<file path="config.mk">
export PLATFORM = ihp-sg13g2
export DESIGN_NAME = seg_execute_muldiv_flat
export DESIGN_NICKNAME = d
export VERILOG_FILES = /design/src/rtl/mips_pkg.sv /design/src/rtl/seg_execute_muldiv_if.sv /design/src/rtl/seg_execute_muldiv_signfix.sv /design/src/rtl/seg_execute_muldiv.sv /design/src/flat_wrapper.sv
export SDC_FILE = /design/constraint.sdc
export NUM_CORES = 1
export LEC_CHECK = 0
export ABC_CLOCK_PERIOD_IN_PS = 3300
export BUFFER_PORTS_ARGS = -buffer_cell sg13g2_buf_2
export CAP_MARGIN = 20
export CELL_PAD_IN_SITES_DETAIL_PLACEMENT = 0
export CELL_PAD_IN_SITES_GLOBAL_PLACEMENT = 2
export CORE_UTILIZATION = 34
export CTS_CLUSTER_SIZE = 6
export DETAILED_ROUTE_END_ITERATION = 7
export PLACE_DENSITY = 0.89
export SLEW_MARGIN = 20
export SYNTH_ARGS = -nofsm -noshare
export SYNTH_HDL_FRONTEND = slang
export SYNTH_SLANG_ARGS = --single-unit
</file>
<file path="constraint.sdc">
create_clock -name i_clk -period 3.3 [get_ports i_clk]
set_clock_uncertainty 0.2 [all_clocks]
set_input_delay 0.165 -clock i_clk [delete_from_list [all_inputs] [get_ports i_clk]]
set_output_delay 0.165 -clock i_clk [all_outputs]
set_load 0.03 [all_outputs]
</file>
<file path="src/rtl/mips_pkg.sv">
// Shared MIPS EX-stage definitions: mul/div op codes, FSM state encodings and decode helpers.
package mips_pkg;

  localparam int MD_NB_OP = 2;

  typedef enum logic [1:0] {
    MD_MULT  = 2'b00,
    MD_MULTU = 2'b01,
    MD_DIV   = 2'b10,
    MD_DIVU  = 2'b11
  } md_op_e;

  typedef enum logic [1:0] {
    MD_IDLE = 2'b00,
    MD_CALC = 2'b01,
    MD_DONE = 2'b10
  } md_state_e;

  function automatic logic md_is_div(input logic [MD_NB_OP-1:0] op);
    return (op == MD_DIV) || (op == MD_DIVU);
  endfunction

endpackage

</file>
<file path="src/rtl/seg_execute_muldiv_if.sv">
// Pipeline <-> mul/div unit bundle: request, MTHI/MTLO writes, status and HI/LO read-out.
interface seg_execute_muldiv_if #(
  parameter int NB_DATA = 32,
  parameter int NB_OP   = 2
);
  logic               start;
  logic [NB_OP-1:0]   op;
  logic [NB_DATA-1:0] data_a;
  logic [NB_DATA-1:0] data_b;
  logic               flush;
  logic               wr_hi;
  logic               wr_lo;
  logic [NB_DATA-1:0] wr_data;
  logic               busy;
  logic               done;
  logic               div_by_zero;
  logic [NB_DATA-1:0] hi;
  logic [NB_DATA-1:0] lo;

  modport master (
    output start, op, data_a, data_b, flush, wr_hi, wr_lo, wr_data,
    input  busy, done, div_by_zero, hi, lo
  );

  modport slave (
    input  start, op, data_a, data_b, flush, wr_hi, wr_lo, wr_data,
    output busy, done, div_by_zero, hi, lo
  );
endinterface

</file>
<file path="src/rtl/seg_execute_muldiv_signfix.sv">
// Sign handling for the mul/div core: operand magnitudes on the way in, result
// sign correction (product, quotient, remainder) on the way out.
module seg_execute_muldiv_signfix #(
  parameter int NB_DATA = 32
) (
  input  logic               i_signed,
  input  logic [NB_DATA-1:0] i_a,
  input  logic [NB_DATA-1:0] i_b,
  output logic [NB_DATA-1:0] o_a_mag,
  output logic [NB_DATA-1:0] o_b_mag,
  output logic               o_a_neg,
  output logic               o_b_neg,
  input  logic               i_res_div,
  input  logic               i_res_a_neg,
  input  logic               i_res_b_neg,
  input  logic [NB_DATA-1:0] i_hi,
  input  logic [NB_DATA-1:0] i_lo,
  output logic [NB_DATA-1:0] o_hi,
  output logic [NB_DATA-1:0] o_lo
);
  logic [2*NB_DATA-1:0] prod_neg;

  always_comb begin
    o_a_neg  = i_signed & i_a[NB_DATA-1];
    o_b_neg  = i_signed & i_b[NB_DATA-1];
    // MIN stays MIN; read as unsigned it is already the right magnitude
    o_a_mag  = o_a_neg ? -i_a : i_a;
    o_b_mag  = o_b_neg ? -i_b : i_b;
    prod_neg = -{i_hi, i_lo};
    o_hi     = i_hi;
    o_lo     = i_lo;
    if (i_res_div) begin
      if (i_res_a_neg ^ i_res_b_neg) o_lo = -i_lo;
      if (i_res_a_neg)               o_hi = -i_hi;
    end else if (i_res_a_neg ^ i_res_b_neg) begin
      {o_hi, o_lo} = prod_neg;
    end
  end
endmodule

</file>
<file path="src/rtl/seg_execute_muldiv.sv">
// Iterative MULT/MULTU/DIV/DIVU unit with architectural HI/LO, one bit per cycle.
// Signed ops are enabled by defining MULDIV_SIGNED_EN; otherwise every op is unsigned.
module seg_execute_muldiv
  import mips_pkg::*;
#(
  parameter int NB_DATA = 32,
  parameter int NB_OP   = 2
) (
  input  logic                 i_clk,
  input  logic                 i_reset,
  seg_execute_muldiv_if.slave  mdif
);
  localparam int NB_CNT  = $clog2(NB_DATA) + 1;
  localparam int NB_PROD = 2 * NB_DATA;
  localparam logic [NB_CNT-1:0] LAST_ITER = NB_CNT'(NB_DATA - 1);

  md_state_e           state_q, state_d;
  logic [NB_CNT-1:0]   cnt_q, cnt_d;
  logic [NB_PROD-1:0]  work_q, work_d;
  logic [NB_DATA-1:0]  opb_q, opb_d;
  logic                is_div_q, is_div_d;
  logic [NB_DATA-1:0]  hi_q, hi_d;
  logic [NB_DATA-1:0]  lo_q, lo_d;
  logic                dbz_q, dbz_d;

  logic [NB_DATA-1:0]  a_mag, b_mag;
  logic [NB_DATA-1:0]  res_hi, res_lo;
  logic [NB_PROD-1:0]  step;
  logic [NB_DATA:0]    add_sum;
  logic [NB_DATA:0]    shifted;
  logic [NB_DATA:0]    sub_diff;

  // work_q holds {partial product | multiplier} or {remainder | dividend/quotient};
  // opb_q holds the multiplicand or divisor magnitude.
  always_comb begin
    add_sum  = {1'b0, work_q[NB_PROD-1:NB_DATA]} + (work_q[0] ? {1'b0, opb_q} : '0);
    shifted  = work_q[NB_PROD-1:NB_DATA-1];
    sub_diff = shifted - {1'b0, opb_q};
    if (is_div_q) begin
      if (!sub_diff[NB_DATA]) step = {sub_diff[NB_DATA-1:0], work_q[NB_DATA-2:0], 1'b1};
      else                    step = {shifted[NB_DATA-1:0],  work_q[NB_DATA-2:0], 1'b0};
    end else begin
      step = {add_sum, work_q[NB_DATA-1:1]};
    end
  end

`ifdef MULDIV_SIGNED_EN
  logic a_neg, b_neg;
  logic a_neg_q, a_neg_d;
  logic b_neg_q, b_neg_d;

  seg_execute_muldiv_signfix #(.NB_DATA(NB_DATA)) u_signfix (
    .i_signed    (!mdif.op[0]),
    .i_a         (mdif.data_a),
    .i_b         (mdif.data_b),
    .o_a_mag     (a_mag),
    .o_b_mag     (b_mag),
    .o_a_neg     (a_neg),
    .o_b_neg     (b_neg),
    .i_res_div   (is_div_q),
    .i_res_a_neg (a_neg_q),
    .i_res_b_neg (b_neg_q),
    .i_hi        (step[NB_PROD-1:NB_DATA]),
    .i_lo        (step[NB_DATA-1:0]),
    .o_hi        (res_hi),
    .o_lo        (res_lo)
  );

  // Signs are tracked every idle cycle so the accepting cycle's values are kept
  always_comb begin
    a_neg_d = (state_q == MD_IDLE) ? a_neg : a_neg_q;
    b_neg_d = (state_q == MD_IDLE) ? b_neg : b_neg_q;
  end

  always_ff @(posedge i_clk or posedge i_reset) begin
    if (i_reset) begin
      a_neg_q <= 1'b0;
      b_neg_q <= 1'b0;
    end else begin
      a_neg_q <= a_neg_d;
      b_neg_q <= b_neg_d;
    end
  end
`else
  assign a_mag  = mdif.data_a;
  assign b_mag  = mdif.data_b;
  assign res_hi = step[NB_PROD-1:NB_DATA];
  assign res_lo = step[NB_DATA-1:0];
`endif

  always_comb begin
    state_d  = state_q;
    cnt_d    = cnt_q;
    work_d   = work_q;
    opb_d    = opb_q;
    is_div_d = is_div_q;
    hi_d     = hi_q;
    lo_d     = lo_q;
    dbz_d    = dbz_q;
    case (state_q)
      MD_IDLE: begin
        if (mdif.wr_hi) hi_d = mdif.wr_data;
        if (mdif.wr_lo) lo_d = mdif.wr_data;
        if (mdif.start && !mdif.flush) begin
          is_div_d = md_is_div(mdif.op);
          cnt_d    = '0;
          dbz_d    = 1'b0;
          opb_d    = is_div_d ? b_mag : a_mag;
          work_d   = {{NB_DATA{1'b0}}, (is_div_d ? a_mag : b_mag)};
          if (is_div_d && (mdif.data_b == '0)) begin
            // Result write overrides any MTHI/MTLO in the same cycle
            state_d = MD_DONE;
            hi_d    = mdif.data_a;
            lo_d    = '1;
            dbz_d   = 1'b1;
          end else begin
            state_d = MD_CALC;
          end
        end
      end
      MD_CALC: begin
        if (mdif.flush) begin
          state_d = MD_IDLE;
        end else begin
          work_d = step;
          cnt_d  = cnt_q + NB_CNT'(1);
          if (cnt_q == LAST_ITER) begin
            state_d = MD_DONE;
            hi_d    = res_hi;
            lo_d    = res_lo;
          end
        end
      end
      MD_DONE: begin
        state_d = MD_IDLE;
        cnt_d   = '0;
      end
      default: state_d = MD_IDLE;
    endcase
  end

  always_ff @(posedge i_clk or posedge i_reset) begin
    if (i_reset) begin
      state_q  <= MD_IDLE;
      cnt_q    <= '0;
      work_q   <= '0;
      opb_q    <= '0;
      is_div_q <= 1'b0;
      hi_q     <= '0;
      lo_q     <= '0;
      dbz_q    <= 1'b0;
    end else begin
      state_q  <= state_d;
      cnt_q    <= cnt_d;
      work_q   <= work_d;
      opb_q    <= opb_d;
      is_div_q <= is_div_d;
      hi_q     <= hi_d;
      lo_q     <= lo_d;
      dbz_q    <= dbz_d;
    end
  end

  assign mdif.busy        = (state_q == MD_CALC);
  assign mdif.done        = (state_q == MD_DONE);
  assign mdif.div_by_zero = dbz_q;
  assign mdif.hi          = hi_q;
  assign mdif.lo          = lo_q;

endmodule

</file>
<file path="src/flat_wrapper.sv">
// flat-port wrapper written by rule: the top's interface ports become plain ports
module seg_execute_muldiv_flat import mips_pkg::*;
#(
  parameter int NB_DATA = 32,
  parameter int NB_OP   = 2
)
  (i_clk, i_reset, mdif_start, mdif_op, mdif_data_a, mdif_data_b, mdif_flush, mdif_wr_hi, mdif_wr_lo, mdif_wr_data, mdif_busy, mdif_done, mdif_div_by_zero, mdif_hi, mdif_lo);
  seg_execute_muldiv_if #(.NB_DATA(NB_DATA), .NB_OP(NB_OP)) mdif_i ();
  input  logic i_clk;
  input  logic i_reset;
  input wire logic [$bits(mdif_i.start)-1:0] mdif_start;
  input wire logic [$bits(mdif_i.op)-1:0] mdif_op;
  input wire logic [$bits(mdif_i.data_a)-1:0] mdif_data_a;
  input wire logic [$bits(mdif_i.data_b)-1:0] mdif_data_b;
  input wire logic [$bits(mdif_i.flush)-1:0] mdif_flush;
  input wire logic [$bits(mdif_i.wr_hi)-1:0] mdif_wr_hi;
  input wire logic [$bits(mdif_i.wr_lo)-1:0] mdif_wr_lo;
  input wire logic [$bits(mdif_i.wr_data)-1:0] mdif_wr_data;
  output wire logic [$bits(mdif_i.busy)-1:0] mdif_busy;
  output wire logic [$bits(mdif_i.done)-1:0] mdif_done;
  output wire logic [$bits(mdif_i.div_by_zero)-1:0] mdif_div_by_zero;
  output wire logic [$bits(mdif_i.hi)-1:0] mdif_hi;
  output wire logic [$bits(mdif_i.lo)-1:0] mdif_lo;
  assign mdif_i.start = mdif_start;
  assign mdif_i.op = mdif_op;
  assign mdif_i.data_a = mdif_data_a;
  assign mdif_i.data_b = mdif_data_b;
  assign mdif_i.flush = mdif_flush;
  assign mdif_i.wr_hi = mdif_wr_hi;
  assign mdif_i.wr_lo = mdif_wr_lo;
  assign mdif_i.wr_data = mdif_wr_data;
  assign mdif_busy = mdif_i.busy;
  assign mdif_done = mdif_i.done;
  assign mdif_div_by_zero = mdif_i.div_by_zero;
  assign mdif_hi = mdif_i.hi;
  assign mdif_lo = mdif_i.lo;
  seg_execute_muldiv #(.NB_DATA(NB_DATA), .NB_OP(NB_OP)) u_core (.i_clk(i_clk), .i_reset(i_reset), .mdif(mdif_i));
endmodule
</file>
<file path="ihp-sg13g2_excerpts/config.mk">
# From ihp-sg13g2/config.mk (excerpt)
# A value set with ?= is a default, which the design's own settings replace.
export DONT_USE_CELLS += \
sg13g2_lgcp_1 \
sg13g2_sighold \
sg13g2_slgcp_1 \
sg13g2_dfrbp_2
export MIN_ROUTING_LAYER    ?= Metal2
export MAX_ROUTING_LAYER    ?= Metal5
</file>
<file path="ihp-sg13g2_excerpts/tech.lef">
# From ihp-sg13g2/lef/sg13g2_tech.lef (excerpt)
LAYER Metal1
  TYPE ROUTING ;
  DIRECTION HORIZONTAL ;
  PITCH 0.42 ;
  WIDTH 0.16 ;
END Metal1
LAYER Metal2
  TYPE ROUTING ;
  DIRECTION VERTICAL ;
  PITCH 0.48 ;
  WIDTH 0.20 ;
END Metal2
LAYER Metal3
  TYPE ROUTING ;
  DIRECTION HORIZONTAL ;
  PITCH 0.42 ;
  WIDTH 0.20 ;
END Metal3
LAYER Metal4
  TYPE ROUTING ;
  DIRECTION VERTICAL ;
  PITCH 0.48 ;
  WIDTH 0.20 ;
END Metal4
LAYER Metal5
  TYPE ROUTING ;
  DIRECTION HORIZONTAL ;
  PITCH 0.42 ;
  WIDTH 0.20 ;
END Metal5
# From ihp-sg13g2/lef/sg13g2_stdcell.lef (excerpt)
SITE CoreSite
  CLASS CORE ;
  SIZE 0.48 BY 3.78 ;
END CoreSite
</file>
<file path="ihp-sg13g2_excerpts/setRC.tcl">
# From ihp-sg13g2/setRC.tcl (excerpt)
# Resistance in kohm and capacitance in pF, per um of wire. Final timing uses extracted values instead.
set_layer_rc -layer Metal2 -resistance 2.53519E-03 -capacitance 1.69121E-04
set_layer_rc -layer Metal3 -resistance 1.54329E-03 -capacitance 1.82832E-04
set_layer_rc -layer Metal4 -resistance 6.31424E-04 -capacitance 1.66454E-04
set_layer_rc -layer Metal5 -resistance 6.84051E-04 -capacitance 8.57431E-05
set_wire_rc -signal -resistance 2.07259E-03 -capacitance 1.73072E-04
set_wire_rc -clock -resistance 2.48603E-03 -capacitance 1.44812E-04
</file>
<file path="ihp-sg13g2_excerpts/cells.lib">
/* An excerpt, not the whole library; the values are those that the flow read. Cells: for some kinds
   of gate, the type with the most instances after synthesis of run 1. It also covers part of the
   worst setup path after synthesis of run 1. Some of that path's arcs have their delay table, with
   only the index points near the path's slews and loads. Where several tables fit an arc's edges,
   the slowest sets its delay; tables that set no delay on this path are left out. The other tables
   are samples, cut to their first index points. Other cells, attributes and tables are omitted. */
/* ihp-sg13g2/lib/sg13g2_stdcell_typ_1p20V_25C.lib */
library (sg13g2_stdcell_typ_1p20V_25C) {
  delay_model : table_lookup;
  capacitive_load_unit (1,pf);
  leakage_power_unit : "1pW";
  time_unit : "1ns";
  voltage_unit : "1V";
  nom_temperature : 25;
  nom_voltage : 1.2;
  operating_conditions (sg13g2_stdcell_typ_1p20V_25C) {
    process : 1;
    temperature : 25;
    voltage : 1.2;
  }
  power_lut_template (POWER_7x7ds1) {
    variable_1 : input_transition_time;
    variable_2 : total_output_net_capacitance;
  }
  lu_table_template (TIMING_DELAY_7x7ds1) {
    variable_1 : input_net_transition;
    variable_2 : total_output_net_capacitance;
  }
  cell (sg13g2_a21oi_1) {
    area : 9.072;
    cell_leakage_power : 114.477;
    pin (Y) {
      direction : "output";
      function : "!((A1*A2)+B1)";
      max_capacitance : 0.3;
    }
    pin (A1) {
      direction : "input";
      capacitance : 0.00301392;
      rise_capacitance : 0.00298592;
      fall_capacitance : 0.00304192;
    }
    pin (A2) {
      direction : "input";
      capacitance : 0.00304949;
      rise_capacitance : 0.00309582;
      fall_capacitance : 0.00300316;
    }
    pin (B1) {
      direction : "input";
      capacitance : 0.00287829;
      rise_capacitance : 0.0029488;
      fall_capacitance : 0.00280779;
    }
  }
  cell (sg13g2_a22oi_1) {
    area : 10.8486;
    pin (Y) {
      direction : "output";
      function : "!((A1*A2)+(B1*B2))";
      max_capacitance : 0.3;
      timing () {
        related_pin : "A1";
        timing_sense : negative_unate;
        timing_type : combinational;
        when : "(A2 * B1)";
        cell_rise (TIMING_DELAY_7x7ds1) {
          index_1 ("0.0186, 0.0966, 0.174");
          index_2 ("0.001, 0.0234, 0.039");
          values ( \
            "0.0540753, 0.18555, 0.275741", \
            "0.082028, 0.218856, 0.30942", \
            "0.0986505, 0.246579, 0.337953" \
          );
        }
      }
    }
    pin (A1) {
      direction : "input";
      capacitance : 0.00310361;
      rise_capacitance : 0.00308057;
      fall_capacitance : 0.00312665;
    }
    pin (A2) {
      direction : "input";
      capacitance : 0.00309569;
      rise_capacitance : 0.00314706;
      fall_capacitance : 0.00304433;
    }
    pin (B1) {
      direction : "input";
      capacitance : 0.00303787;
      rise_capacitance : 0.00317505;
      fall_capacitance : 0.0029007;
    }
    pin (B2) {
      direction : "input";
      capacitance : 0.00301539;
      rise_capacitance : 0.00307879;
      fall_capacitance : 0.002952;
    }
  }
  cell (sg13g2_buf_8) {
    area : 23.5872;
    pin (X) {
      direction : "output";
      function : "A";
      max_capacitance : 2.4;
      timing () {
        related_pin : "A";
        timing_sense : positive_unate;
        timing_type : combinational;
        cell_rise (TIMING_DELAY_7x7ds1) {
          index_1 ("0.0186, 0.0966");
          index_2 ("0.001, 0.1872");
          values ( \
            "0.0558704, 0.128711", \
            "0.0936785, 0.167695" \
          );
        }
      }
    }
    pin (A) {
      direction : "input";
      capacitance : 0.00856578;
      rise_capacitance : 0.00870885;
      fall_capacitance : 0.00842272;
    }
  }
  cell (sg13g2_nand2_1) {
    area : 7.2576;
    cell_leakage_power : 81.2456;
    pin (Y) {
      direction : "output";
      function : "!(A*B)";
      max_capacitance : 0.3;
      internal_power () {
        related_pin : "B";
        rise_power (POWER_7x7ds1) {
          index_1 ("0.0186, 0.0966");
          index_2 ("0.001, 0.0234, 0.039");
          values ( \
            "0.00191815, 0.00206323, 0.00203896", \
            "0.00176814, 0.00192937, 0.00193448" \
          );
        }
      }
    }
    pin (A) {
      direction : "input";
      capacitance : 0.00288593;
      rise_capacitance : 0.00292764;
      fall_capacitance : 0.00284422;
    }
    pin (B) {
      direction : "input";
      capacitance : 0.00297812;
      rise_capacitance : 0.00309603;
      fall_capacitance : 0.0028602;
    }
  }
  cell (sg13g2_nand4_1) {
    area : 10.8864;
    pin (Y) {
      direction : "output";
      function : "!(A*B*C*D)";
      max_capacitance : 0.3;
      timing () {
        related_pin : "D";
        timing_sense : negative_unate;
        timing_type : combinational;
        cell_fall (TIMING_DELAY_7x7ds1) {
          index_1 ("0.174, 0.3294");
          index_2 ("0.001, 0.0234");
          values ( \
            "0.1265, 0.313436", \
            "0.15249, 0.354015" \
          );
        }
      }
    }
    pin (A) {
      direction : "input";
      capacitance : 0.00287103;
      rise_capacitance : 0.00290247;
      fall_capacitance : 0.00283958;
    }
    pin (B) {
      direction : "input";
      capacitance : 0.00301034;
      rise_capacitance : 0.00310698;
      fall_capacitance : 0.00291369;
    }
    pin (C) {
      direction : "input";
      capacitance : 0.00302907;
      rise_capacitance : 0.00313842;
      fall_capacitance : 0.00291972;
    }
    pin (D) {
      direction : "input";
      capacitance : 0.00299934;
      rise_capacitance : 0.00312127;
      fall_capacitance : 0.00287742;
    }
  }
  cell (sg13g2_nor4_2) {
    area : 21.7728;
    pin (Y) {
      direction : "output";
      function : "!(A+B+C+D)";
      max_capacitance : 0.6;
      timing () {
        related_pin : "B";
        timing_sense : negative_unate;
        timing_type : combinational;
        cell_fall (TIMING_DELAY_7x7ds1) {
          index_1 ("0.0186, 0.0966, 0.174");
          index_2 ("0.001, 0.0468, 0.078");
          values ( \
            "0.028477, 0.0832335, 0.11843", \
            "0.0602531, 0.130685, 0.167733", \
            "0.0791979, 0.167678, 0.210402" \
          );
        }
      }
    }
    pin (A) {
      direction : "input";
      capacitance : 0.00575888;
      rise_capacitance : 0.00569235;
      fall_capacitance : 0.0058254;
    }
    pin (B) {
      direction : "input";
      capacitance : 0.00571716;
      rise_capacitance : 0.00569981;
      fall_capacitance : 0.0057345;
    }
    pin (C) {
      direction : "input";
      capacitance : 0.00567206;
      rise_capacitance : 0.00570015;
      fall_capacitance : 0.00564397;
    }
    pin (D) {
      direction : "input";
      capacitance : 0.00553397;
      rise_capacitance : 0.00571868;
      fall_capacitance : 0.00534926;
    }
  }
  cell (sg13g2_o21ai_1) {
    area : 9.072;
    cell_leakage_power : 126.64;
    pin (Y) {
      direction : "output";
      function : "!((A1+A2)*B1)";
      max_capacitance : 0.3;
      internal_power () {
        related_pin : "B1";
        rise_power (POWER_7x7ds1) {
          index_1 ("0.0186, 0.0966, 0.174");
          index_2 ("0.001, 0.0234");
          values ( \
            "0.00172614, 0.00224959", \
            "0.00156982, 0.00200902", \
            "0.00172095, 0.00186158" \
          );
        }
      }
    }
    pin (A1) {
      direction : "input";
      capacitance : 0.00337155;
      rise_capacitance : 0.00346418;
      fall_capacitance : 0.00327892;
    }
    pin (A2) {
      direction : "input";
      capacitance : 0.0033406;
      rise_capacitance : 0.00352754;
      fall_capacitance : 0.00315366;
    }
    pin (B1) {
      direction : "input";
      capacitance : 0.00320963;
      rise_capacitance : 0.00329962;
      fall_capacitance : 0.00311964;
    }
  }
  cell (sg13g2_or2_1) {
    area : 9.072;
    pin (X) {
      direction : "output";
      function : "(A+B)";
      max_capacitance : 0.3;
      timing () {
        related_pin : "A";
        timing_sense : positive_unate;
        timing_type : combinational;
        cell_fall (TIMING_DELAY_7x7ds1) {
          index_1 ("0.0186, 0.0966");
          index_2 ("0.001, 0.0234");
          values ( \
            "0.0927283, 0.157376", \
            "0.122088, 0.187558" \
          );
        }
      }
    }
    pin (A) {
      direction : "input";
      capacitance : 0.00246875;
      rise_capacitance : 0.0024593;
      fall_capacitance : 0.00247819;
    }
    pin (B) {
      direction : "input";
      capacitance : 0.00229712;
      rise_capacitance : 0.00234896;
      fall_capacitance : 0.00224527;
    }
  }
}
</file>
**Word level (Yosys, flattened, before mapping)**

Cells that the tools add are included.

- Register bits: 170
- Output and inout bits: 67
- Logic and storage cells: 62

- Multiplexer cells: 29
- $add $sub $neg: 3
- Equality and inequality tests: 9
- Reduce and logical (&&, ||, !) cells: 13

Operator list:

| operator | count |
|---|---|
| 2-to-1 mux 32 bit | 13 |
| 2-to-1 mux 64 bit | 4 |
| case mux 32 bit (2 select lines) | 2 |
| case mux 64 bit (2 select lines) | 1 |
| adder 32 x 33 -> 33 bit | 1 |
| subtractor 33 x 32 -> 33 bit | 1 |
| zero test 32 bit | 1 |
| case mux 6 bit (3 select lines) | 1 |
| 2-to-1 mux 6 bit | 2 |
| AND reduction 3 bit | 3 |
| 2-to-1 mux 2 bit | 4 |
| adder 6 x 1 -> 6 bit (second input constant) | 1 |
| == test 2 bit (second input constant) | 3 |
| == test 6 x 5 -> 1 bit (second input constant) | 1 |
| inequality test 2 x 1 -> 1 bit (second input constant) | 2 |
| case mux 2 bit (2 select lines) | 1 |
| AND reduction 2 bit | 2 |
| inequality test 3 x 2 -> 1 bit (second input constant) | 1 |
| nonzero test 3 bit | 1 |
| == test 2 x 1 -> 1 bit (second input constant) | 1 |
| logical AND 1 bit | 2 |
| zero test 2 bit | 1 |
| inequality test 2 bit (second input constant) | 1 |
| nonzero test 2 bit | 1 |
| other kinds (3) | 3 |

**Longest topological paths before layout**

Gate-level depths: netlist of run 1.

- Depth in word-level cells: 6
- Gate-level depth with buffers: 22

**Worst setup path after synthesis of run 1**

Ideal clock, no wire load.

- Path kind: flip-flop to flip-flop
- From: register u_core.opb_q[0]
- To: register u_core.hi_q[29] (netlist: u_core.mdif.hi[29])
- Setup slack: 0.741 ns
- Stages on the path, launching flop included: 19
- Period minus slack after synthesis: 2.559 ns
- Library setup time: 0.124 ns
- Required time: 2.976 ns
- Arrival time: 2.235 ns
- Path buffers: 4
- Cells stage by stage: dfrbpq_1 buf_16 a22oi_1 or3_1 buf_8 a221oi_1 a221oi_1 buf_4 or3_2 a221oi_1 a221oi_1 nand4_1 a221oi_1 buf_4 a21oi_2 or2_1 a22oi_1 and4_1 nor4_2

- Longest elaborated chain between the ends: 6

Ends and longest elaborated chain:

| item | line | RTL |
|---|---|---|
| start, declared | seg_execute_muldiv.sv:20 | `logic [NB_DATA-1:0] opb_q, opb_d;` |
| start signal, assigned | seg_execute_muldiv.sv:156 | `opb_q <= opb_d;` |
| 2-to-1 mux 32 bit / subtractor 33 x 32 -> 33 bit (equally long branches) | seg_execute_muldiv.sv:36, seg_execute_muldiv.sv:38 |  |
| adder 32 x 33 -> 33 bit / 2-to-1 mux 64 bit (equally long branches) | seg_execute_muldiv.sv:36, seg_execute_muldiv.sv:40 |  |
| 2-to-1 mux 64 bit * | seg_execute_muldiv.sv:39 | `if (is_div_q) begin` |
| 2-to-1 mux 32 bit * | seg_execute_muldiv.sv:127 | `if (cnt_q == LAST_ITER) begin` |
| 2-to-1 mux 32 bit * | seg_execute_muldiv.sv:122 | `if (mdif.flush) begin` |
| case mux 32 bit (2 select lines) * | seg_execute_muldiv.sv:100 | `case (state_q)` |
| end signal, assigned | seg_execute_muldiv.sv:158 | `hi_q <= hi_d;` |
| end, declared | seg_execute_muldiv.sv:22 | `logic [NB_DATA-1:0] hi_q, hi_d;` |

Mark *: on every way between the ends. The rest lies on a longest branch, timed or not. The select of a mux whose other input is x is not followed.
A chain may end at the register's enable or synchronous reset.

**Final worst setup path of run 1**

- From: register u_core.work_q[32]
- To: register u_core.hi_q[10] (netlist: u_core.mdif.hi[10])

- Longest elaborated chain between the ends: 6

Ends and longest elaborated chain:

| item | line | RTL |
|---|---|---|
| start, declared | seg_execute_muldiv.sv:19 | `logic [NB_PROD-1:0] work_q, work_d;` |
| start signal, assigned | seg_execute_muldiv.sv:155 | `work_q <= work_d;` |
| subtractor 33 x 32 -> 33 bit | seg_execute_muldiv.sv:38 | `sub_diff = shifted - {1'b0, opb_q};` |
| 2-to-1 mux 64 bit | seg_execute_muldiv.sv:40 | `if (!sub_diff[NB_DATA]) step = {sub_diff[NB_DATA-1:0], work_q[NB_DATA-2:0], 1'b1};` |
| 2-to-1 mux 64 bit * | seg_execute_muldiv.sv:39 |  |
| 2-to-1 mux 32 bit * | seg_execute_muldiv.sv:127 |  |
| 2-to-1 mux 32 bit * | seg_execute_muldiv.sv:122 |  |
| case mux 32 bit (2 select lines) * | seg_execute_muldiv.sv:100 |  |

Marks and branches as above.

**Use of the excerpt's cells after synthesis of run 1**

Cells by type:

| library cell | count | area of all instances (µm²) |
|---|---|---|
| o21ai_1 | 292 | 2649.0 |
| nand2_1 | 269 | 1952.3 |
| a21oi_1 | 204 | 1850.7 |
| a22oi_1 | 33 | 358.0 |
| buf_8 | 28 | 660.4 |
| nand4_1 | 25 | 272.2 |
| or2_1 | 21 | 190.5 |
| nor4_2 | 1 | 21.8 |
| other types (33) | 1202 | 18740.9 |
| all cells | 2075 | 26695.8 |

**Slew, load and delay along the worst setup path after synthesis of run 1**

Ideal clock, no wire load.

- Path kind: flip-flop to flip-flop
- Launch clock arrival: 0.0000 ns

Arc by arc:

| library cell | pins | transitions | input transition (ns) | fanout | output load (pF) | arc delay (ns) |
|---|---|---|---|---|---|---|
| dfrbpq_1 | CLK -> Q | rise -> fall | 0.0000 | 1 | 0.0168 | 0.1839 |
| buf_16 | A -> X | fall -> fall | 0.0597 | 7 | 0.0198 | 0.0860 |
| a22oi_1 | A2 -> Y | fall -> rise | 0.0211 | 2 | 0.0056 | 0.0890 |
| or3_1 | B -> X | rise -> rise | 0.0872 | 1 | 0.0087 | 0.1193 |
| buf_8 | A -> X | rise -> rise | 0.0480 | 4 | 0.0146 | 0.0754 |
| a221oi_1 | B1 -> Y | rise -> fall | 0.0223 | 3 | 0.0083 | 0.0783 |
| a221oi_1 | B2 -> Y | fall -> rise | 0.0968 | 1 | 0.0039 | 0.1620 |
| buf_4 | A -> X | rise -> rise | 0.1208 | 4 | 0.0121 | 0.1311 |
| or3_2 | A -> X | rise -> rise | 0.0341 | 2 | 0.0057 | 0.0907 |
| a221oi_1 | B2 -> Y | rise -> fall | 0.0281 | 3 | 0.0083 | 0.0847 |
| a221oi_1 | B2 -> Y | fall -> rise | 0.0972 | 3 | 0.0087 | 0.2053 |
| nand4_1 | D -> Y | rise -> fall | 0.1787 | 1 | 0.0030 | 0.1436 |
| a221oi_1 | B2 -> Y | fall -> rise | 0.0818 | 1 | 0.0039 | 0.1564 |
| buf_4 | A -> X | rise -> rise | 0.1202 | 4 | 0.0206 | 0.1380 |
| a21oi_2 | A1 -> Y | rise -> fall | 0.0418 | 4 | 0.0116 | 0.0678 |
| or2_1 | A -> X | fall -> fall | 0.0630 | 1 | 0.0031 | 0.1156 |
| a22oi_1 | A1 -> Y | fall -> rise | 0.0288 | 2 | 0.0055 | 0.0841 |
| and4_1 | D -> X | rise -> rise | 0.0881 | 1 | 0.0057 | 0.1820 |
| nor4_2 | B -> Y | rise -> fall | 0.0494 | 1 | 0.0014 | 0.0416 |

- Arrival time: 2.2350 ns
- Required time: 2.9756 ns
- Setup slack: 0.7406 ns

==> flow_summary.json, run 1 <==
{
  "outcome": "finished with violations",
  "failed_checks": "max-fanout violations",
  "max_clock_freq_mhz": 319,
  "internal-power_mw": 7.12,
  "synth_flop_cell": "sg13g2_dfrbpq_1",
  "routed_wire_length_per_instance_um": 30.8,
  "timing.critical_path.max_delay_family": "compound AO/OA/AOI/OAI gates",
  "first_pass_iters": 5,
  "max-slew-margin-rel_pct": 83.2,
  "syn-num-nets": 2179,
  "fp.dieArea_sq_mm": 0.0994,
  "combPwrFrac_pct": 35.2,
  "floorplan.die.height_um": 315,
  "final-max-slew-violation-count": 0,
  "cp_data_arrival_time_ns": 3.11,
  "syn2layout_area_growth_pct": 17.5,
  "criticalPathCategory": "reg2reg",
  "ctsRootBufferMaster": "sg13g2_buf_16",
  "fraction_of_the_yosys_area_taken_by_sequential_cells_pct": 31.2,
  "first_iter_violations": 1149,
  "cts_buffers": 49,
  "setup_repair_after_global_routing_missed_its_margin": "false",
  "postSynthAreaPerCell_sq_um": 12.9,
  "effective_utilization_at_floorplan_pct": 34.6,
  "critPathRequiredTime_ns": 3.28,
  "setup_viol": 0,
  "rows": 73,
  "post_synth_instance_area_sq_mm": 0.0267,
  "hold_violations": 0,
  "insertedDiodeCount": 0,
  "post-synth-top-area-fraction_pct": 31.2,
  "cpPeakStageDelay_ns": 0.31,
  "synth_cell_type_count": 41,
  "post_dp_cell_area_sq_mm": 0.0274,
  "htree_levels": 5,
  "leading_cell_types_in_the_layout_fill_and_taps_excluded": "sg13g2_o21ai_1 (292), sg13g2_nand2_1 (269), sg13g2_buf_1 (245), sg13g2_a21oi_1 (204), sg13g2_nor2_1 (184)",
  "start_kind": "flip-flop",
  "drv_cap": 0,
  "final_util_pct": 40.6,
  "antenna_found_initial": 0,
  "path_cells": "nand2b_1 -> a221oi_1 -> o21ai_1 -> o21ai_1 -> and3_1 -> o21ai_1 -> a21o_2 -> nand4_1 -> buf_4 -> buf_1 -> buf_1 -> nand4_1 -> xnor2_1 -> a22oi_1 -> nor2_1 -> a21oi_1 -> o21ai_1",
  "grt.total_usage_pct": 9.72,
  "timing_worst_slew_pin_value_ns": 0.422,
  "core_region_area_sq_mm": 0.0772,
  "fin_area_sq_mm": 0.0314,
  "final.min_clock_period_ns": 3.13,
  "yosys_warnings": 1,
  "cellLeakagePower_nw": 3050,
  "io-pin-count": 171,
  "cts_tree": "built",
  "clk_transition_reported_paths_ns": 0.02,
  "min_path_type": "in2reg",
  "vias_per_cell": 6.57,
  "detail-route-antenna-nets": 0,
  "post-route-drc-count": 0,
  "postSynthCellCount": 2075,
  "pwr_density_mw_per_mm2": 342,
  "die_width_um": 315,
  "power.ir.vdd_worst_mv": 25.9,
  "placed_cells": 2256,
  "layout_commonest_cell": "sg13g2_o21ai_1",
  "detailroute.via_count": 15900,
  "nNetsFinal": 2514,
  "timing.final.crit_share_pct": 94.9,
  "summed_negative_setup_slack_over_all_endpoints_ns": 0,
  "cts-root-to-sink-buffers": 3,
  "netSwitchingPower_mw": 3.59,
  "routed.top_layer": "Metal5",
  "critical-path-top-cell-by-count": "sg13g2_o21ai_1",
  "placement.io_buffers": 169,
  "synth.ff_latch_count": 170,
  "end_kind": "flip-flop",
  "grt_first_pass_wirelength_um": 112000,
  "synthDominantAreaCellType": "sg13g2_dfrbpq_1",
  "power.share.sequential_pct": 36.7,
  "grt_start_max_net_pins": 17,
  "gp_congestion": 0.565,
  "drt-metal2-wl_um": 36800,
  "tap_cells": 0,
  "drive_gt1_share_pct": 10.5,
  "total_grt_overflow": 0,
  "stdcell_count": 2418,
  "fanout_violations": 1,
  "insertion_delay_to_the_later_sink_of_the_worst_skew_pair_ns": 0.30,
  "switching_share_pct": 33.5,
  "critPathBufInv": 3,
  "dpl.hpwl_um": 60800,
  "vias_in_the_first_global_route": 15800,
  "critPathMaxFanout": 8,
  "drt_wl_total_um": 74400,
  "synthTopCellsByArea": "sg13g2_dfrbpq_1 (31%), sg13g2_o21ai_1 (9.9%), sg13g2_nand2_1 (7.3%)",
  "metal4WireLength_um": 3890,
  "metal3_wirelength_um": 33700,
  "power.clock.fraction_pct": 28.1,
  "clock_sink_count": 170,
  "crit_path_top_delay_cell": "sg13g2_a221oi_1"
}
## tightest hold or removal path, cell delays in order
cell            delay [ns]
sg13g2_buf_2          0.08
sg13g2_mux2_1         0.10
sg13g2_o21ai_1        0.06
sg13g2_o21ai_1        0.07
## cell families after synthesis
logic type,share of synthesized area (%)
mux,3.81
flops,31.2
xor+xnor,5.17
compound gates,21.1
simple gates,27.4
buf+inv,11.4
## power by group through the flow
stage	sequential [mW]	combinational [mW]	clock, mW
2_1_floorplan	3.94	2.78	0
3_3_place_gp	3.93	3.58	0
3_5_place_dp	3.95	3.61	0
4_1_cts	3.93	3.72	3.01
5_1_grt	3.99	4.15	3.11
6_report	3.94	3.77	3.01
## routing by layer
layer,track usage (%),vias to the layer above
Metal2,23.5,7491
Metal3,15.8,522
Metal4,0.283,7
Metal5,0,-
Metal1,-,7863
## Yosys cell counts, types with 28 or more instances
library cell	number
sg13g2_xnor2_1	72
sg13g2_buf_1	151
sg13g2_nor2_1	184
sg13g2_buf_2	33
sg13g2_nand2_1	269
sg13g2_a21oi_1	204
sg13g2_nand2b_1	42
sg13g2_mux2_1	55
sg13g2_a22oi_1	33
sg13g2_and2_1	47
sg13g2_dfrbpq_1	170
sg13g2_o21ai_1	292
sg13g2_inv_1	66
sg13g2_nor3_1	49
sg13g2_buf_8	28
sg13g2_nor2b_1	34
sg13g2_nand3_1	96
## registers in the layout, summed over array words and instances, names as in the netlist
name,cells
u_core.cnt_q,6
u_core.is_div_q,1
u_core.mdif.div_by_zero,1
u_core.mdif.hi,32
u_core.mdif.lo,32
u_core.opb_q,32
u_core.state_q,2
u_core.work_q,64
## final timing paths
kind / start / cells past startpoint / slack, ns / to
min in group asynchronous: i_reset / 3 / 0.29 / u_core.cnt_q[4]
setup reg to reg: u_core.work_q[32] / 17 / 0.17 / u_core.mdif.hi[10]
max in group asynchronous: i_reset / 7 / 1.65 / u_core.mdif.hi[6]
hold reg to reg: u_core.mdif.hi[10] / 2 / 0.09 / u_core.mdif.hi[10]
setup / recovery: u_core.work_q[32] / 17 / 0.17 / u_core.mdif.hi[10]
hold / removal: mdif_data_b[29] / 4 / 0.04 / u_core.work_q[29]
## metrics by stage
step	hold slack (ns)	worst slack, ns	power [mW]
2_1_floorplan	0.0699	0.741	6.72
3_3_place_gp	0.0740	0.224	7.51
3_5_place_dp	0.0800	0.186	7.56
4_1_cts	0.00210	0.163	10.7
5_1_grt	0.00608	0.000555	11.3
6_report	0.0402	0.168	10.7
## timing repair
item | in CTS | in global routing
setup endpoints to repair | 0 | 8
setup buffers | 0 | 7
hold endpoints to repair | 86 | 1
hold buffers | 96 | 1
resized for setup | 0 | 1
## layout make-up
class                           count  area [sq um]
Fill cell                        4881         45900
Inverter                           72           412
Clock buffer                       49          2220
Clock inverter                     10          54.4
Multi-Input combinational cell   1594         15300
Sequential cell                   170          8330
Timing Repair Buffer              523          5020
Note: power is estimated with default switching activity, not from simulation.
==> run 2: changes to the inputs <==
--- a/config.mk
+++ b/config.mk
@@ -8,13 +8,12 @@
 export ABC_CLOCK_PERIOD_IN_PS = 3300
 export BUFFER_PORTS_ARGS = -buffer_cell sg13g2_buf_2
 export CAP_MARGIN = 20
-export CELL_PAD_IN_SITES_DETAIL_PLACEMENT = 0
-export CELL_PAD_IN_SITES_GLOBAL_PLACEMENT = 2
-export CORE_UTILIZATION = 34
+export CORE_UTILIZATION = 55
 export CTS_CLUSTER_SIZE = 6
 export DETAILED_ROUTE_END_ITERATION = 7
-export PLACE_DENSITY = 0.89
+export PLACE_DENSITY = 0.77
 export SLEW_MARGIN = 20
 export SYNTH_ARGS = -nofsm -noshare
 export SYNTH_HDL_FRONTEND = slang
 export SYNTH_SLANG_ARGS = --single-unit
+export TNS_END_PERCENT = 100
==> run 2 against run 1 <==
  * Largest cell class unchanged
  * Sequential cell count stayed put
  * Wire length is 0.39% higher
  * Clock power is 28% lower
  * The run still ends with max-fanout violations unresolved
  * Critical endpoint is now u_core.mdif.hi[1]
==> flow_summary.json, run 2 (synthesized netlist as in run 1, its figures left out) <==
{
  "cp_data_arrival_time_ns": 3.11,
  "syn2layout_area_growth_pct": 17.0,
  "fanout_violations": 1,
  "routed_wire_length_per_instance_um": 30.5,
  "grt.total_usage_pct": 14.9,
  "place_ws_ns": 0.104,
  "setup_slack_ns": 0.236,
  "post-route-drc-count": 0,
  "end_kind": "flip-flop",
  "largest-register": "u_core.work_q",
  "post_dp_cell_area_sq_mm": 0.0273,
  "clk_transition_reported_paths_ns": 0.03,
  "crit_path_top_delay_cell": "sg13g2_o21ai_1",
  "drive_gt1_share_pct": 10.5,
  "outcome": "finished with violations",
  "final.min_clock_period_ns": 3.06,
  "antenna_found_initial": 1,
  "total_grt_overflow": 0,
  "cts_buffers": 49,
  "cellLeakagePower_nw": 1250,
  "drv_cap": 0,
  "cts_tree": "built",
  "setup_repair_after_global_routing_missed_its_margin": "false",
  "gp_congestion": 0.580,
  "start_kind": "flip-flop",
  "design_power_total_mw": 9.95,
  "pwr_density_mw_per_mm2": 319,
  "first_pass_iters": 5,
  "min_path_type": "reg2reg",
  "r2r.worst_path.cells": 16,
  "metal3_wirelength_um": 32600,
  "fp.dieArea_sq_mm": 0.0652,
  "criticalPathCategory": "reg2reg",
  "metal4WireLength_um": 8270,
  "die_width_um": 255,
  "critPathBufInv": 2,
  "core_region_area_sq_mm": 0.0474,
  "placed_cells": 2240,
  "grt_first_pass_wirelength_um": 114000,
  "power.ir.vdd_worst_mv": 4.39,
  "tap_cells": 0,
  "io-pin-count": 171,
  "drt-metal2-wl_um": 33600,
  "effective_utilization_at_floorplan_pct": 56.4,
  "cpPeakStageDelay_ns": 0.27,
  "critPathRequiredTime_ns": 3.35,
  "critical-path-top-cell-by-count": "sg13g2_o21ai_1",
  "placement.io_buffers": 169,
  "critPathMaxFanout": 8,
  "cts-root-to-sink-buffers": 3,
  "floorplan.die.height_um": 255,
  "grt_start_max_net_pins": 17,
  "timing_worst_slew_pin_value_ns": 0.456,
  "clock_sink_count": 170,
  "max-slew-margin-rel_pct": 81.8,
  "first_iter_violations": 1625,
  "worst_hold_path.num_cells": 2,
  "htree_levels": 5,
  "detail-route-antenna-nets": 0,
  "stdcell_count": 2445,
  "fin_area_sq_mm": 0.0312,
  "max_clock_freq_mhz": 326,
  "nNetsFinal": 2540,
  "timing.critical_path.max_delay_family": "compound AO/OA/AOI/OAI gates",
  "largest_reg_flops": 64,
  "detailroute.via_count": 17200,
  "vias_in_the_first_global_route": 16400,
  "failed_checks": "max-fanout violations",
  "path_cells": "nor2b_2 -> or4_1 -> o21ai_1 -> a221oi_1 -> nor2_1 -> a221oi_1 -> a21oi_2 -> o21ai_1 -> nand3_1 -> buf_1 -> buf_1 -> nor2_1 -> xnor2_1 -> a21oi_1 -> a21oi_1 -> o21ai_1",
  "leading_cell_types_in_the_layout_fill_and_taps_excluded": "sg13g2_o21ai_1 (292), sg13g2_nand2_1 (269), sg13g2_buf_1 (229), sg13g2_a21oi_1 (204), sg13g2_nor2_1 (184)",
  "insertion_delay_to_the_later_sink_of_the_worst_skew_pair_ns": 0.38,
  "summed_negative_setup_slack_over_all_endpoints_ns": 0,
  "ctsRootBufferMaster": "sg13g2_buf_8",
  "rows": 57,
  "final-max-slew-violation-count": 0,
  "layout_commonest_cell": "sg13g2_o21ai_1",
  "vias_per_cell": 7.02,
  "hold_violations": 0,
  "setup_viol": 0,
  "dpl.hpwl_um": 54700,
  "critical_path_cell_count": 16,
  "drt_wl_total_um": 74700,
  "timing.final.crit_share_pct": 92.8
}
-- run 2: changes by cell type in the layout (fill, tap and decap cells not counted) --
cell                  change
sg13g2_dfrbpq_2           +1
sg13g2_a21o_2             -1
sg13g2_buf_1             -16
sg13g2_buf_4              -2
sg13g2_buf_8             +35
sg13g2_dfrbpq_1           -1
sg13g2_dlygate4sd3_1     +41
sg13g2_buf_16            -33
sg13g2_a21o_1             +1
sg13g2_antennanp          +1
sg13g2_buf_2              +1
-- run 2: power breakdown --
part / switching, mW / total, mW / internal, mW
sequential: 0.420 / 3.96 / 3.54
clock: 0.732 / 2.18 / 1.45
combinational: 2.37 / 3.81 / 1.44
-- run 2: layout make-up --
cell class / instances / area, sq um
repair buffers: 549 / 5600
multi-input cells: 1594 / 15300
diodes: 1 / 5.44
flip-flops and latches: 170 / 8330
inverters: 72 / 412
clock inverters: 10 / 54.4
fillers: 2290 / 16100
clock buffers: 49 / 1500
-- run 2: repair_timing --
| item | CTS | global route |
|---|---|---|
| endpoints found under the setup margin | 0 | 22 |
| setup buffers | 0 | 7 |
| hold endpoints to repair | 136 | 0 |
| hold buffers | 138 | 0 |
| resized for setup | 0 | 3 |
-- run 2: worst reg2reg max path, stage by stage, from the launching register on --
cell,delay [ns]
sg13g2_dfrbpq_1,0.26
sg13g2_nor2b_2,0.18
sg13g2_or4_1,0.15
sg13g2_o21ai_1,0.10
sg13g2_a221oi_1,0.22
sg13g2_nor2_1,0.08
sg13g2_a221oi_1,0.24
sg13g2_a21oi_2,0.16
sg13g2_o21ai_1,0.27
sg13g2_nand3_1,0.16
sg13g2_buf_1,0.15
sg13g2_buf_1,0.17
sg13g2_nor2_1,0.14
sg13g2_xnor2_1,0.13
sg13g2_a21oi_1,0.14
sg13g2_a21oi_1,0.12
sg13g2_o21ai_1,0.07
-- run 2: final timing paths --
| kind | slack, ns | endpoint | start |
|---|---|---|---|
| setup / recovery | 0.24 | u_core.mdif.hi[1] | u_core.work_q[43] |
| hold / removal | 0.08 | u_core.mdif.hi[3] | u_core.mdif.hi[3] |
| max in group asynchronous | 1.81 | u_core.work_q[38] | i_reset |
| hold reg to reg | 0.08 | u_core.mdif.hi[3] | u_core.mdif.hi[3] |
| min in group asynchronous | 0.21 | u_core.cnt_q[2] | i_reset |
| setup reg to reg | 0.24 | u_core.mdif.hi[1] | u_core.work_q[43] |
-- run 2: metrics by stage --
| stage | util, % | hold WS, ns |
|---|---|---|
| detailed placement | 57.7 | 0.0771 |
| floorplan | - | 0.0699 |
| global placement | 57.7 | 0.0726 |
| global route | 65.9 | 0.0980 |
| CTS | 65.8 | 0.0713 |
| finish | 65.9 | 0.0812 |
-- run 2: metal layers --
layer	vias to the layer above	track usage, %	part of all wire, %
Metal5	-	0	0.17
Metal4	27	2.34	11
Metal1	7913	-	-
Metal3	1175	22.9	44
Metal2	8038	35.8	45
==> run 3: changes to the inputs <==
--- a/config.mk
+++ b/config.mk
@@ -8,10 +8,10 @@
 export ABC_CLOCK_PERIOD_IN_PS = 3300
 export BUFFER_PORTS_ARGS = -buffer_cell sg13g2_buf_2
 export CAP_MARGIN = 20
-export CORE_UTILIZATION = 55
+export CORE_UTILIZATION = 52
 export CTS_CLUSTER_SIZE = 6
 export DETAILED_ROUTE_END_ITERATION = 7
-export PLACE_DENSITY = 0.77
+export PLACE_DENSITY = 0.73
 export SLEW_MARGIN = 20
 export SYNTH_ARGS = -nofsm -noshare
 export SYNTH_HDL_FRONTEND = slang
==> run 3 against run 2 <==
  * The run still ends with max-fanout violations unresolved
  * Sequential share of layout area increased by 0.17 points
  * Sequential cell count unchanged
  * Critical endpoint is now u_core.mdif.hi[6]
  * Clock power about the same
  * Cell area decreased by 0.64%
  * Via count decreased by 2.3%
  * Global-route usage decreased by 0.93 points
  * Power decreased by 0.36%
  * Sequential power about the same
  * First-iteration DRC count decreased by 13%
  * Non-clock buffer count decreased by 14
  * Clock-buffer cell count unchanged
==> flow_summary.json, run 3 (synthesized netlist as in run 1, its figures left out) <==
{
  "insertedDiodeCount": 0,
  "syn2layout_area_growth_pct": 16.2,
  "insertion_delay_to_the_later_sink_of_the_worst_skew_pair_ns": 0.38,
  "power.share.sequential_pct": 39.8,
  "largest_reg_flops": 64,
  "design_power_total_mw": 9.92,
  "switching_share_pct": 35.4,
  "power.ir.vdd_worst_mv": 6.15,
  "nNetsFinal": 2526,
  "vias_in_the_first_global_route": 16200,
  "failed_checks": "max-fanout violations",
  "cellLeakagePower_nw": 1430,
  "total_grt_overflow": 0,
  "timing_worst_slew_pin_value_ns": 0.438,
  "critPathRequiredTime_ns": 3.32,
  "area_of_combinational_cells_with_multiple_inputs_sq_mm": 0.0153,
  "die_width_um": 262,
  "antenna_found_initial": 0,
  "clk_transition_reported_paths_ns": 0.03,
  "tap_cells": 0,
  "clock_sink_count": 170,
  "cts_tree": "built",
  "vias_per_cell": 6.90,
  "placement.io_buffers": 169,
  "stdcell_count": 2430,
  "combPwrFrac_pct": 38.1,
  "first_iter_violations": 1415,
  "ctsRootBufferMaster": "sg13g2_buf_8",
  "pwr_density_mw_per_mm2": 320,
  "detailroute.via_count": 16800,
  "core_region_area_sq_mm": 0.0504,
  "placed_cells": 2238,
  "first_pass_iters": 5,
  "setup_viol": 0,
  "grt_first_pass_wirelength_um": 112000,
  "drive_gt1_share_pct": 10.2,
  "cp_data_arrival_time_ns": 3.22,
  "effective_utilization_at_floorplan_pct": 52.9,
  "htree_levels": 5,
  "layout_commonest_cell": "sg13g2_o21ai_1",
  "r2r.worst_path.cells": 16,
  "worst_hold_path.num_cells": 5,
  "final.hold.worst_slack_ns": 0.0510,
  "critPathMaxFanout": 8,
  "cts_buffers": 49,
  "fanout_violations": 1,
  "fill_cells": 2610,
  "hold_violations": 0,
  "dpl.hpwl_um": 55600,
  "place_ws_ns": 0.158,
  "summed_negative_setup_slack_over_all_endpoints_ns": 0,
  "setup_slack_ns": 0.103,
  "netSwitchingPower_mw": 3.51,
  "rows": 59,
  "detail-route-antenna-nets": 0,
  "end_kind": "flip-flop",
  "criticalPathCategory": "reg2reg",
  "io-pin-count": 171,
  "grt.total_usage_pct": 13.9,
  "gp_congestion": 0.587,
  "final-seq-area_sq_mm": 0.00833,
  "internal-power_mw": 6.41,
  "final-max-slew-violation-count": 0,
  "timing.final.crit_share_pct": 96.9,
  "grt_start_max_net_pins": 17,
  "drv_cap": 0,
  "floorplan.die.height_um": 262,
  "max-slew-margin-rel_pct": 82.5,
  "fp.dieArea_sq_mm": 0.0684,
  "routed_wire_length_per_instance_um": 30.4,
  "final.min_clock_period_ns": 3.20,
  "outcome": "finished with violations",
  "drt_wl_total_um": 74000,
  "max_clock_freq_mhz": 313,
  "leading_cell_types_in_the_layout_fill_and_taps_excluded": "sg13g2_o21ai_1 (292), sg13g2_nand2_1 (269), sg13g2_buf_1 (230), sg13g2_a21oi_1 (204), sg13g2_nor2_1 (184)",
  "start_kind": "flip-flop",
  "power.clock.fraction_pct": 22.1,
  "largest-register": "u_core.work_q",
  "cts-root-to-sink-buffers": 3,
  "post-route-drc-count": 0,
  "min_path_type": "in2reg"
}
[run 3: critical path, stage by stage (launching register included)]
cell and delay (ns):
sg13g2_dfrbpq_1 0.26, sg13g2_nor2b_2 0.19, sg13g2_a221oi_1 0.17, sg13g2_o21ai_1 0.17
sg13g2_o21ai_1 0.11, sg13g2_and3_1 0.14, sg13g2_o21ai_1 0.15, sg13g2_buf_8 0.13
sg13g2_a21oi_2 0.09, sg13g2_o21ai_1 0.28, sg13g2_buf_1 0.28, sg13g2_nand4_1 0.18
sg13g2_xnor2_1 0.12, sg13g2_mux2_1 0.16, sg13g2_nor2_1 0.14, sg13g2_a21oi_1 0.09
sg13g2_o21ai_1 0.18
[run 3: worst paths after layout]
kind | start | slack, ns | endpoint
max in group asynchronous | i_reset | 1.71 | u_core.work_q[44]
min in group asynchronous | i_reset | 0.24 | u_core.work_q[29]
setup / recovery | u_core.opb_q[0] | 0.10 | u_core.mdif.hi[6]
setup reg to reg | u_core.opb_q[0] | 0.10 | u_core.mdif.hi[6]
hold reg to reg | u_core.mdif.hi[22] | 0.09 | u_core.mdif.hi[22]
hold / removal | mdif_data_b[31] | 0.05 | u_core.state_q[0]
[run 3: area by class of cell]
cell class,count,share of cell area (%)
repair buffers,535,17.4
inverters,72,1.33
multi-input cells,1594,49.4
clock inverters,10,0.175
clock buffers,49,4.85
flip-flops and latches,170,26.8
[run 3: power groups by stage]
stage,Clock (mW),Sequential (mW),Combinational (mW)
2_1_floorplan,0,3.94,2.78
3_3_place_gp,0,3.93,3.45
3_5_place_dp,0,3.95,3.52
4_1_cts,2.17,3.92,3.66
5_1_grt,2.28,3.99,4.11
6_report,2.19,3.94,3.78
[run 3: per-stage QoR]
stage | instance area [sq um] | util [%]
after floorplan | 26700 | -
after global placement | 27300 | 54.2
after detailed placement | 27300 | 54.2
after CTS | 31000 | 61.5
after global routing | 31000 | 61.5
final | 31000 | 61.5
[run 3: repair_timing]
| action | CTS | global route |
|---|---|---|
| endpoints found under the hold margin | 127 | 0 |
| endpoints found under the setup margin | 0 | 25 |
| setup buffers | 0 | 3 |
| hold buffers | 130 | 0 |
| resized for setup | 0 | 1 |
[run 3: metal layers]
metal   GRT usage [%]  routed length (um)
Metal2           33.5               33900
Metal3           21.6               32300
Metal4           2.05                7660
Metal5              0                 140
